==> config.mk <==
export PLATFORM = asap7
export DESIGN_NAME = mux4_rr_scheduler
export DESIGN_NICKNAME = d
export VERILOG_FILES = /design/src/rtl/mux4_sched_pkg.sv /design/src/rtl/rr_pick4.sv /design/src/rtl/mux4_rr_scheduler.sv
export SDC_FILE = /design/constraint.sdc
export NUM_CORES = 1
export LEC_CHECK = 0
export BUFFER_PORTS_ARGS = -buffer_cell BUFx4_ASAP7_75t_R
export CAP_MARGIN = 20
export CORE_MARGIN = 1
export CORE_UTILIZATION = 50
export CORNER = TC
export CTS_CLUSTER_DIAMETER = 40
export DETAILED_ROUTE_END_ITERATION = 16
export PLACE_DENSITY_LB_ADDON = 0.25
export SYNTH_ARGS = -nofsm -noshare
export SYNTH_HDL_FRONTEND = slang
export SYNTH_SLANG_ARGS = --single-unit
==> constraint.sdc <==
# times in ps, capacitances in fF
create_clock -name clk -period 656 [get_ports clk]
set_input_delay 131.2 -clock clk [delete_from_list [all_inputs] [get_ports clk]]
set_output_delay 131.2 -clock clk [all_outputs]
set_load 10 [all_outputs]
==> src/rtl/mux4_sched_pkg.sv <==
// Shared types and constants for the four-source round-robin mux scheduler.
package mux4_sched_pkg;

    localparam int unsigned N_SRC = 4;
    localparam int unsigned SEL_W = 2;

    typedef enum logic [0:0] {
        StIdle,
        StGrant
    } state_e;

endpackage

==> src/rtl/rr_pick4.sv <==
// Combinational round-robin picker: scans ptr+1, ptr+2, ptr+3, ptr and returns
// the first requesting source.
module rr_pick4
    import mux4_sched_pkg::*;
(
    input  logic [N_SRC-1:0] req,
    input  logic [SEL_W-1:0] ptr,
    output logic             any,
    output logic [SEL_W-1:0] winner
);

    logic [SEL_W-1:0] idx;

    // Walk from lowest to highest priority so the highest-priority hit is written last.
    always_comb begin
        any    = |req;
        winner = '0;
        idx    = '0;
        for (int off = N_SRC; off >= 1; off--) begin
            idx = ptr + SEL_W'(off);
            if (req[idx]) begin
                winner = idx;
            end
        end
    end

endmodule

==> src/rtl/mux4_rr_scheduler.sv <==
// Round-robin scheduler sharing one 4:1 data mux between four requesters, with
// bursts of up to MAX_BURST beats per grant and a one-cycle arbitration bubble.
module mux4_rr_scheduler
    import mux4_sched_pkg::*;
#(
    parameter int unsigned W         = 8,
    parameter int unsigned MAX_BURST = 4
) (
    input  logic             clk,
    input  logic             rst_n,
    input  logic [3:0]       req,
    input  logic [W-1:0]     d0,
    input  logic [W-1:0]     d1,
    input  logic [W-1:0]     d2,
    input  logic [W-1:0]     d3,
    input  logic             out_ready,
    output logic             out_valid,
    output logic [W-1:0]     out_data,
    output logic [1:0]       sel,
    output logic [3:0]       grant,
    output logic             busy
);

    localparam int unsigned      CNT_W     = (MAX_BURST > 1) ? $clog2(MAX_BURST) : 1;
    localparam logic [CNT_W-1:0] LAST_BEAT = CNT_W'(MAX_BURST - 1);

    state_e           state_q, state_d;
    logic [SEL_W-1:0] sel_q, sel_d;
    logic [SEL_W-1:0] ptr_q, ptr_d;
    logic [N_SRC-1:0] grant_q, grant_d;
    logic [CNT_W-1:0] beat_q, beat_d;

    logic             pick_any;
    logic [SEL_W-1:0] pick_winner;
    logic             xfer;

    rr_pick4 u_pick (
        .req    (req),
        .ptr    (ptr_q),
        .any    (pick_any),
        .winner (pick_winner)
    );

    assign busy      = (state_q == StGrant);
    assign out_valid = busy & req[sel_q];
    assign xfer      = out_valid & out_ready;
    assign sel       = sel_q;
    assign grant     = grant_q;

    always_comb begin
        out_data = d0;
        unique case (sel_q)
            2'd0: out_data = d0;
            2'd1: out_data = d1;
            2'd2: out_data = d2;
            2'd3: out_data = d3;
        endcase
    end

    always_comb begin
        state_d = state_q;
        sel_d   = sel_q;
        ptr_d   = ptr_q;
        grant_d = grant_q;
        beat_d  = beat_q;
        unique case (state_q)
            StIdle: begin
                if (pick_any) begin
                    state_d = StGrant;
                    sel_d   = pick_winner;
                    grant_d = 4'b0001 << pick_winner;
                    beat_d  = '0;
                end
            end
            StGrant: begin
                // Owner withdrawing or finishing its burst drops to lowest priority.
                if (!req[sel_q] || (xfer && beat_q == LAST_BEAT)) begin
                    state_d = StIdle;
                    ptr_d   = sel_q;
                    grant_d = '0;
                    beat_d  = '0;
                end else if (xfer) begin
                    beat_d = beat_q + 1'b1;
                end
            end
            default: state_d = StIdle;
        endcase
    end

    always_ff @(posedge clk or negedge rst_n) begin
        if (!rst_n) begin
            state_q <= StIdle;
            sel_q   <= '0;
            ptr_q   <= 2'd3;
            grant_q <= '0;
            beat_q  <= '0;
        end else begin
            state_q <= state_d;
            sel_q   <= sel_d;
            ptr_q   <= ptr_d;
            grant_q <= grant_d;
            beat_q  <= beat_d;
        end
    end

endmodule

==> asap7_excerpts/config.mk <==
# Some lines of asap7/config.mk
# A value set with ?= is a default, which the design's own settings replace.
export DONT_USE_CELLS          = *x1p*_ASAP7* *xp*_ASAP7*
export DONT_USE_CELLS          += SDF* ICG*
export MIN_ROUTING_LAYER       ?= M2
export MIN_CLK_ROUTING_LAYER   ?= M4
export MAX_ROUTING_LAYER       ?= M7
==> asap7_excerpts/tech.lef <==
# Some lines of asap7/lef/asap7_tech_1x_201209.lef
LAYER M1
  TYPE ROUTING ;
  DIRECTION VERTICAL ;
  PITCH 0.036 ;
  WIDTH 0.018 ;
END M1
LAYER M2
  TYPE ROUTING ;
  DIRECTION HORIZONTAL ;
  WIDTH 0.018 ;
  PITCH 0.045 0.036 ;
END M2
LAYER M3
  TYPE ROUTING ;
  DIRECTION VERTICAL ;
  PITCH 0.036 ;
  WIDTH 0.018 ;
END M3
LAYER M4
  TYPE ROUTING ;
  DIRECTION HORIZONTAL ;
  PITCH 0.048 ;
  WIDTH 0.024 ;
END M4
LAYER M5
  TYPE ROUTING ;
  DIRECTION VERTICAL ;
  PITCH 0.048 ;
  WIDTH 0.024 ;
END M5
LAYER M6
  TYPE ROUTING ;
  DIRECTION HORIZONTAL ;
  PITCH 0.064 ;
  WIDTH 0.032 ;
END M6
LAYER M7
  TYPE ROUTING ;
  DIRECTION VERTICAL ;
  PITCH 0.064 ;
  WIDTH 0.032 ;
  TYPE ROUTING ;
  DIRECTION VERTICAL ;
END M7
# Some lines of asap7/lef/asap7sc7p5t_28_R_1x_220121a.lef
SITE asap7sc7p5t
  CLASS CORE ;
  SIZE 0.054 BY 0.270 ;
END asap7sc7p5t
==> asap7_excerpts/setRC.tcl <==
# Some lines of asap7/setRC.tcl
# Resistance in kohm and capacitance in fF, per um of wire. Final timing uses extracted values instead.
set_layer_rc -layer M2 -resistance 4.62311E-02 -capacitance 1.84542E-01
set_layer_rc -layer M3 -resistance 3.63251E-02 -capacitance 1.53955E-01
set_layer_rc -layer M4 -resistance 2.03083E-02 -capacitance 1.89434E-01
set_layer_rc -layer M5 -resistance 1.93005E-02 -capacitance 1.71593E-01
set_layer_rc -layer M6 -resistance 1.18619E-02 -capacitance 1.76146E-01
set_layer_rc -layer M7 -resistance 1.25311E-02 -capacitance 1.47030E-01
set_wire_rc -signal -resistance 3.23151E-02 -capacitance 1.73323E-01
set_wire_rc -clock -resistance 5.13971E-02 -capacitance 1.44549E-01
==> asap7_excerpts/cells.lib <==
/* Parts of the Liberty data used for synthesis and timing (excerpt, values as in the source). It
   holds, for a selection of cell families, the type with the most total area after synthesis. Some
   cells of the worst setup path after synthesis are included. Delay tables are given for some arcs
   of that path, cut to the rows and columns near its slews and loads. Further tables are examples,
   with their first few index points only. All files have the units and conditions of the first.
   Everything else is left out. */
/* asap7/lib/NLDM/asap7sc7p5t_AO_RVT_TT_nldm_211120.lib.gz */
library (asap7sc7p5t_AO_RVT_TT_nldm_211120) {
  delay_model : table_lookup;
  capacitive_load_unit (1,ff);
  leakage_power_unit : "1pW";
  time_unit : "1ps";
  voltage_unit : "1V";
  input_threshold_pct_fall : 50;
  input_threshold_pct_rise : 50;
  nom_temperature : 25;
  nom_voltage : 0.7;
  output_threshold_pct_fall : 50;
  output_threshold_pct_rise : 50;
  slew_lower_threshold_pct_fall : 10;
  slew_lower_threshold_pct_rise : 10;
  slew_upper_threshold_pct_fall : 90;
  slew_upper_threshold_pct_rise : 90;
  operating_conditions (PVT_0P7V_25C) {
    process : 1;
    temperature : 25;
    voltage : 0.7;
  }
  power_lut_template (power_template_7x7_x1) {
    variable_1 : input_transition_time;
    variable_2 : total_output_net_capacitance;
  }
  cell (AO21x1_ASAP7_75t_R) {
    area : 0.08748;
    leakage_power () {
      value : 121.333;
    }
    pin (Y) {
      direction : output;
      function : "(A1 * A2) + (B)";
      max_capacitance : 46.08;
      internal_power () {
        related_pin : "B";
        when : "(!A1 * !A2)";
        rise_power (power_template_7x7_x1) {
          index_1 ("5, 10, 20");
          index_2 ("0.72, 1.44");
          values ( \
            "0.101072, 0.105126", \
            "0.096912, 0.100737", \
            "0.092836, 0.0960597" \
          );
        }
      }
    }
    pin (A1) {
      direction : input;
      capacitance : 0.556025;
      rise_capacitance : 0.556025;
      fall_capacitance : 0.547479;
    }
    pin (A2) {
      direction : input;
      capacitance : 0.57002;
      rise_capacitance : 0.57002;
      fall_capacitance : 0.56961;
    }
    pin (B) {
      direction : input;
      capacitance : 0.570737;
      rise_capacitance : 0.56451;
      fall_capacitance : 0.570737;
    }
  }
}
/* asap7/lib/NLDM/asap7sc7p5t_INVBUF_RVT_TT_nldm_220122.lib.gz */
library (asap7sc7p5t_INVBUF_RVT_TT_nldm_211120) {
  lu_table_template (delay_template_7x7_x1) {
    variable_1 : input_net_transition;
    variable_2 : total_output_net_capacitance;
  }
  cell (INVx1_ASAP7_75t_R) {
    area : 0.04374;
    pin (Y) {
      direction : output;
      function : "!A";
      max_capacitance : 46.08;
      timing () {
        related_pin : "A";
        timing_sense : negative_unate;
        timing_type : combinational;
        cell_rise (delay_template_7x7_x1) {
          index_1 ("10, 20, 40");
          index_2 ("5.76, 11.52");
          values ( \
            "28.738, 51.4415", \
            "32.4575, 55.0418", \
            "39.9619, 62.513" \
          );
        }
        cell_fall (delay_template_7x7_x1) {
          index_1 ("5, 10");
          index_2 ("1.44, 2.88");
          values ( \
            "8.39622, 13.0781", \
            "10.1596, 14.8368" \
          );
        }
      }
    }
    pin (A) {
      direction : input;
      capacitance : 0.619928;
      rise_capacitance : 0.619928;
      fall_capacitance : 0.619647;
    }
  }
}
/* asap7/lib/NLDM/asap7sc7p5t_OA_RVT_TT_nldm_211120.lib.gz */
library (asap7sc7p5t_OA_RVT_TT_nldm_211120) {
  lu_table_template (delay_template_7x7_x1) {
    variable_1 : input_net_transition;
    variable_2 : total_output_net_capacitance;
  }
  cell (OA211x2_ASAP7_75t_R) {
    area : 0.11664;
    pin (Y) {
      direction : output;
      function : "(A1 * B * C) + (A2 * B * C)";
      max_capacitance : 92.16;
      timing () {
        related_pin : "A2";
        timing_sense : positive_unate;
        timing_type : combinational;
        cell_fall (delay_template_7x7_x1) {
          index_1 ("10, 20");
          index_2 ("1.44, 2.88");
          values ( \
            "32.887, 36.8456", \
            "35.7935, 39.7477" \
          );
        }
      }
    }
    pin (A1) {
      direction : input;
      capacitance : 0.488092;
      rise_capacitance : 0.483123;
      fall_capacitance : 0.488092;
    }
    pin (A2) {
      direction : input;
      capacitance : 0.516908;
      rise_capacitance : 0.516651;
      fall_capacitance : 0.516908;
    }
    pin (B) {
      direction : input;
      capacitance : 0.393812;
      rise_capacitance : 0.393812;
      fall_capacitance : 0.387549;
    }
    pin (C) {
      direction : input;
      capacitance : 0.404454;
      rise_capacitance : 0.404454;
      fall_capacitance : 0.395856;
    }
  }
  cell (OA21x2_ASAP7_75t_R) {
    area : 0.10206;
    leakage_power () {
      value : 177.822;
    }
    pin (Y) {
      direction : output;
      function : "(A1 * B) + (A2 * B)";
      max_capacitance : 92.16;
    }
    pin (A1) {
      direction : input;
      capacitance : 0.554684;
      rise_capacitance : 0.547145;
      fall_capacitance : 0.554684;
    }
    pin (A2) {
      direction : input;
      capacitance : 0.584891;
      rise_capacitance : 0.583924;
      fall_capacitance : 0.584891;
    }
    pin (B) {
      direction : input;
      capacitance : 0.572654;
      rise_capacitance : 0.572654;
      fall_capacitance : 0.565111;
    }
  }
}
/* asap7/lib/NLDM/asap7sc7p5t_SEQ_RVT_TT_nldm_220123.lib */
library (asap7sc7p5t_SEQ_RVT_TT_nldm_220123) {
  power_lut_template (passive_power_template_7x1) {
    variable_1 : input_transition_time;
  }
  cell (DFFASRHQNx1_ASAP7_75t_R) {
    area : 0.37908;
    leakage_power () {
      value : 288.555;
    }
    pin (QN) {
      direction : output;
      function : "IQN";
      max_capacitance : 46.08;
    }
    pin (CLK) {
      direction : input;
      capacitance : 0.462899;
      rise_capacitance : 0.462899;
      fall_capacitance : 0.461096;
      internal_power () {
        when : "(!D * !RESETN * !SETN * !QN)";
        rise_power (passive_power_template_7x1) {
          index_1 ("5, 10");
          values ( \
            "0.267014, 0.264108" \
          );
        }
      }
    }
    pin (D) {
      direction : input;
      capacitance : 0.561679;
      rise_capacitance : 0.561679;
      fall_capacitance : 0.558755;
    }
    pin (RESETN) {
      direction : input;
      capacitance : 0.73979;
      rise_capacitance : 0.73979;
      fall_capacitance : 0.737324;
    }
    pin (SETN) {
      direction : input;
      capacitance : 1.07945;
      rise_capacitance : 1.07724;
      fall_capacitance : 1.07945;
    }
    ff (IQN,IQNN) {
      clear : "!SETN";
      clocked_on : "CLK";
      next_state : "!D";
      preset : "!RESETN";
    }
  }
}
/* asap7/lib/NLDM/asap7sc7p5t_SIMPLE_RVT_TT_nldm_211120.lib.gz */
library (asap7sc7p5t_SIMPLE_RVT_TT_nldm_211120) {
  lu_table_template (delay_template_7x7_x1) {
    variable_1 : input_net_transition;
    variable_2 : total_output_net_capacitance;
  }
  cell (AND2x2_ASAP7_75t_R) {
    area : 0.08748;
    leakage_power () {
      value : 149.786;
    }
    pin (Y) {
      direction : output;
      function : "(A * B)";
      max_capacitance : 92.16;
    }
    pin (A) {
      direction : input;
      capacitance : 0.483326;
      rise_capacitance : 0.483326;
      fall_capacitance : 0.470103;
    }
    pin (B) {
      direction : input;
      capacitance : 0.526322;
      rise_capacitance : 0.526025;
      fall_capacitance : 0.526322;
    }
  }
  cell (OR2x4_ASAP7_75t_R) {
    area : 0.11664;
    leakage_power () {
      value : 254.671;
    }
    pin (Y) {
      direction : output;
      function : "(A) + (B)";
      max_capacitance : 184.32;
    }
    pin (A) {
      direction : input;
      capacitance : 0.505422;
      rise_capacitance : 0.493213;
      fall_capacitance : 0.505422;
    }
    pin (B) {
      direction : input;
      capacitance : 0.519953;
      rise_capacitance : 0.519953;
      fall_capacitance : 0.519737;
    }
  }
  cell (OR3x2_ASAP7_75t_R) {
    area : 0.10206;
    pin (Y) {
      direction : output;
      function : "(A) + (B) + (C)";
      max_capacitance : 92.16;
      timing () {
        related_pin : "C";
        timing_sense : positive_unate;
        timing_type : combinational;
        cell_fall (delay_template_7x7_x1) {
          index_1 ("10, 20");
          index_2 ("1.44, 2.88, 5.76, 11.52");
          values ( \
            "36.1763, 40.3225, 46.9183, 57.9874", \
            "38.1917, 42.3487, 48.9779, 60.0371" \
          );
        }
      }
    }
    pin (A) {
      direction : input;
      capacitance : 0.59146;
      rise_capacitance : 0.59146;
      fall_capacitance : 0.590717;
    }
    pin (B) {
      direction : input;
      capacitance : 0.551112;
      rise_capacitance : 0.539741;
      fall_capacitance : 0.551112;
    }
    pin (C) {
      direction : input;
      capacitance : 0.58047;
      rise_capacitance : 0.568895;
      fall_capacitance : 0.58047;
    }
  }
}
# ---- Yosys cells after proc, flatten, opt, wreduce, memory -nomap -nowiden
# Cells that the tools add are included.
dict set report word_totals {
  ff_bits 11
  latchBits 0
  ram_bits 0
  rom_bits 0
  inputBits 39
  out_inout_bits 16
  mem_count 0
}
dict set report classes {
  n_addsub 4
  mul 0
  div 0
  order_cmp 5
  n_eq_ne 7
  shift 1
  muxes 25
  bitwise_logic 3
  reduce_logical 9
}
# op count
set ops {}
lappend ops {{$pmux W8 S4} 1}
lappend ops {{$lt A2 B3 Y1 const B} 5}
lappend ops {{$mux W2} 7}
lappend ops {{$bmux W1 S2} 5}
lappend ops {{$mux W4} 2}
lappend ops {{$pmux W4 S2} 1}
lappend ops {{$reduce_and A2 Y1} 4}
lappend ops {{$mux W1} 7}
lappend ops {{$eq A2 B2 Y1 const B} 3}
lappend ops {{$add A2 B1 Y2 const B} 2}
lappend ops {{$add A2 B2 Y2 const B} 2}
lappend ops {{$pmux W2 S2} 1}
lappend ops {{$reduce_or A4 Y1} 1}
lappend ops {{$shl A1 B2 Y4 const A} 1}
lappend ops {{$ne A3 B1 Y1 const B} 1}
lappend ops {{$and A1 B1 Y1} 2}
lappend ops {{$eq A2 B1 Y1 const B} 1}
lappend ops {{$logic_not A2 Y1} 1}
lappend ops {{$ne A2 B1 Y1 const B} 1}
lappend ops {{$ne A2 B2 Y1 const B} 1}
lappend ops {{$pmux W1 S2} 1}
lappend ops {{$logic_and A1 B1 Y1} 1}
lappend ops {{$logic_not A1 Y1} 1}
lappend ops {{$logic_or A1 B1 Y1} 1}
lappend ops {{$not A1 Y1} 1}

# ---- Longest topological paths before layout
dict set report depth {
  depth_word 9
  ltp_mapped 6
  depth_no_buf 5
}

# ---- Modules after synthesis
# Synthesis repeated with hierarchy kept, for this count alone.
dict set report hier_totals {
  cells_unflattened 134
  hier_area_um2 15.192
}
# mod instances cells_per_inst area_per_inst_um2 seq_area_each_um2
set modules_own_cells {}
lappend modules_own_cells {mux4_rr_scheduler 1 118 13.851 4.170}
lappend modules_own_cells {rr_pick4 1 16 1.341 0.000}

# ---- Least setup slack after synthesis
# No wires, ideal clock.
dict set report synth_path {
  path_kind {in2out}
  start {in req[2]}
  end {out out_valid}
  arrival_ps 270.9
  required_ps 524.8
  setup_slack_ps 253.9
  stages 4
  path_buffers 0
  path_cell_list {INVx1 OA211x2 OR3x2 INVx1}
}
dict set report synth_between {
  elab_chain_len 3
}
# element line
set synth_rtl {}
lappend synth_rtl {{start: declaration} mux4_rr_scheduler.sv:11} ;# input logic [3:0] req,
lappend synth_rtl {{$bmux W1 S2} mux4_rr_scheduler.sv:45} ;# assign out_valid = busy & req[sel_q];
lappend synth_rtl {{$mux W1 (implied by the code)} mux4_rr_scheduler.sv:45}
lappend synth_rtl {{$and A1 B1 Y1} mux4_rr_scheduler.sv:45}
lappend synth_rtl {{end: declaration} mux4_rr_scheduler.sv:17} ;# output logic out_valid,
# Every way passes these cells. The select of a mux whose other input is x is not followed.

# ---- Worst setup path in the final report
dict set report layout_path {
  start {reg sel_q[1] (netlist: sel[1])}
  end {out out_data[6]}
}
dict set report layout_between {
  elab_chain_len 2
  word_cells_on_any_way 5
  classes_between {eq/ne (3); mux (1); reduce/logical (1)}
}
# element line
set layout_rtl {}
lappend layout_rtl {{start: declaration} mux4_rr_scheduler.sv:28} ;# logic [SEL_W-1:0] sel_q, sel_d;
lappend layout_rtl {{start signal: assignment} mux4_rr_scheduler.sv:99} ;# sel_q <= sel_d;
lappend layout_rtl {{$eq A2 B2 Y1, or another cell as far along} mux4_rr_scheduler.sv:52} ;# unique case (sel_q)
lappend layout_rtl {{$pmux W8 S4 *} mux4_rr_scheduler.sv:52}
lappend layout_rtl {{end: declaration} mux4_rr_scheduler.sv:18} ;# output logic [W-1:0] out_data,
# Every way passes the cells marked *; elsewhere a longest branch is shown, timed or not.

# ---- Cells and area after synthesis, for the excerpt's cell types
# lib_cell count total_area_um2
set synth_cell_usage {}
lappend synth_cell_usage {DFFASRHQNx1 11 4.170}
lappend synth_cell_usage {AO21x1 23 2.012}
lappend synth_cell_usage {AND2x2 18 1.575}
lappend synth_cell_usage {OA21x2 14 1.429}
lappend synth_cell_usage {OR2x4 8 0.933}
lappend synth_cell_usage {INVx1 16 0.700}
lappend synth_cell_usage {OA211x2 2 0.233}
lappend synth_cell_usage {OR3x2 1 0.102}
lappend synth_cell_usage {{other types (14)} 31 3.397}
lappend synth_cell_usage {{all cells} 124 14.551}

# ---- Cell delays on the worst setup path before layout
# No wires, ideal clock.
dict set report synth_path_start {
  path_kind {in2out}
  port_arrival_ps 131.2
}
# lib_cell arc edge_in_out input_slew_ps load_cap_fF cell_delay_ps
set synth_path_arcs {}
lappend synth_path_arcs {INVx1 {A to Y} {rise to fall} 0.0 2.52 10.1}
lappend synth_path_arcs {OA211x2 {A2 to Y} {fall to fall} 18.2 1.47 35.3}
lappend synth_path_arcs {OR3x2 {C to Y} {fall to fall} 15.7 3.95 43.9}
lappend synth_path_arcs {INVx1 {A to Y} {fall to rise} 23.3 10.00 50.3}
dict set report synth_path_end {
  arrival_ps 270.9
  required_ps 524.8
  setup_slack_ps 253.9
}

==> run summary <==
Outcome -> finished clean
Final worst path period share -> 77.2%
Remaining Overflow, GRT -> 0
Final-report setup violation count -> 0
CP Launch Type -> register
Number of global-route vias before repair -> 1355
Routed len/inst -> 1.50 um
Yosys top cell by area -> DFFASRHQNx1
Final Hold Vio Count -> 0
Initial core utilization -> 53.1%
Worst EP required -> 525 ps
Max_cap viols -> 0
Pre-Repair DR Iteration Count -> 2
Via count -> 1334
Final WL -> 338 um
Worst ir drop on vdd -> 5.90 mV
Routed Antenna Nets -> 0
Gp weighted congestion -> 0.478
Seq cells post-synth -> 11
Root Driver -> BUFx2
Sequential standard cell area -> 4.17 um^2
Synth top area cells -> DFFASRHQNx1 29%, AO21x1 14%, AND2x2 11%, OA21x2 9.8%, OR2x4 6.4%
Unrepaired setup endpoints after global routing -> false
Final TNS setup -> 0 ps
Actual slew at the worst max-slew pin -> 145 ps
Worst setup path category -> reg2out
Fillers -> 157
HP Class -> reg2reg
WHS -> 56.1 ps
R2r worst-path depth -> 5
Max Fclk -> 1970 MHz
Multi-input gate area -> 9.13 um^2
Pwr dens -> 12400 nW/um^2
# IOs -> 55
Worst Path Arrival -> 376 ps
Mean Syn Cell Area -> 0.117 um^2
Core Area -> 27.4 um^2
Crit. End Element -> output pin
Clk Latency, worst-skew pair -> 40 ps
Seq/Total Area, Yosys -> 28.7%
Rel. slew slack -> 54.8%
Reg clk slew, reported paths -> 21 ps
CP Cell Sequence -> INVx1 > AO21x1 > OR2x4 > OA21x2 > BUFx4
Via density -> 5.93
Clock skew -> 2.81 ps
Top cell type's share of synthesized area -> 28.7%
Post-DP HPWL -> 288 um
CTS Buffer Depth -> 2
# DRC -> 0
Final net count -> 227
H-tree depth reported by CTS -> 1
Setup bufs post-CTS -> 0
Leakage -> 17.6 nW
Post-layout instance count excluding filler cells -> 225
Critical Path Slowest Stage Cell -> DFFASRHQNx1
Worst setup margin -> 149 ps
Clk sink count -> 11
Die area -> 54.7 um^2
Cells resized by post-CTS repair -> 0
Main synth FF type -> DFFASRHQNx1
Cell with the most instances after synthesis -> AO21x1
Drt initial violations -> 68
Die Y-Extent -> 7.39 um
Cell Rows -> 19
N_diodes -> 0
CTS tree -> done
Die span in x -> 7.39 um
First-pass GRT wire length -> 544 um
Largest net degree at the start of global routing -> 23
Share of layout cells above drive strength 1 -> 56.1%
Tot GR Track Use -> 8.00%
Max Transition Viols Final -> 0
Total CTS buffers -> 3
Cell Area, Synth -> 14.6 um^2
Syn. warnings -> 1
Crit-path max FO -> 22
Async S/R FF share, synth -> 100%
Cells after Synth -> 124
Area Growth Syn to Fin -> 47.0%
Cts hold-fix bufs -> 0
Crit path time final -> 507 ps
Buffers on Ports -> 54
Pre-CTS worst setup slack -> 195 ps
Top post-synthesis cells by count -> 23 x AO21x1, 18 x AND2x2, 16 x INVx1
CP max stage delay -> 118 ps
WHS Path Cells -> 1
Number of library cell types mapped by synthesis -> 22
Placed insts -> 221
==> placed cells by master (no fill, tap or decap), drive strengths merged <==
master / n
AND2: 18
AND3: 1
AO21: 23
AO32: 2
AOI21: 1
BUF: 58
DFFASRHQN: 11
INV: 16
NAND2: 7
OA21: 14
OA211: 2
OA31: 1
OAI21: 2
OAI22: 5
OR2: 10
OR3: 3
OR4: 1
TIEHI: 11
XOR2: 1
==> routing by layer <==
layer | global-route usage [%] | share of wire, % | wire (um) | vias to the layer above
M7 | 0 | 0 | 0 | -
M6 | 0 | 0 | 0 | 0
M5 | 5.22 | 11 | 38 | 0
M4 | 3.27 | 11 | 36 | 43
M3 | 15.0 | 46 | 157 | 96
M2 | 16.2 | 31 | 106 | 663
M1 | - | - | - | 532
==> cells by family (layout without fill, tap and decap cells) <==
logic type	after synthesis	in the layout	share of synthesized area, %
simple gates	40	40	25.9
compound gates	50	50	35.8
buf+inv	21	74	8.32
xor+xnor	1	1	1.10
other cells	1	11	0.301
flops	11	11	28.7
==> where the power goes <==
part | switching, W | internal (W)
logic | 0.000114 | 0.0000920
clock network | 0.00000643 | 0.00000617
registers | 0.0000151 | 0.0000318
==> stage by stage <==
step	power, W	utilization (%)	area (um^2)
2_1_floorplan	0.000214	-	15.0
3_3_place_gp	0.000252	76.9	21.1
3_5_place_dp	0.000254	76.9	21.1
4_1_cts	0.000266	78.0	21.4
5_1_grt	0.000273	78.0	21.4
6_report	0.000265	78.0	21.4
==> path summary, 6_finish.rpt <==
| path | start | endpoint | slack (ps) |
|---|---|---|---|
| setup / recovery | sel[1] | out_data[6] | 149 |
| hold / removal | grant[1] | grant[1] | 56 |
| setup reg to reg | sel[0] | grant[0] | 331 |
| hold reg to reg | grant[1] | grant[1] | 56 |
| max in group asynchronous | rst_n | ptr_q[0] | 539 |
| min in group asynchronous | rst_n | grant[3] | 89 |
==> final cells by class <==
class / instances / area share, %
tie cells: 11 / 2.25
well taps: 38 / 5.18
multi-input cells: 91 / 42.7
clock buffers: 4 / 1.36
repair buffers: 54 / 25.8
flip-flops and latches: 11 / 19.5
inverters: 16 / 3.27
==> registers in the layout, indices dropped and copies added (netlist names) <==
| signal | flops |
|---|---|
| beat_q | 2 |
| sel | 2 |
| busy | 1 |
| ptr_q | 2 |
| grant | 4 |
==> critical path: cells and delay by family (launching register included) <==
kind | cells | cell delay (ps)
AOI/OAI and AO/OA | 2 | 59
buffers and inverters | 2 | 124
DFF | 1 | 118
and+or+nand+nor | 1 | 31
Power figures use the tool's default switching activity.
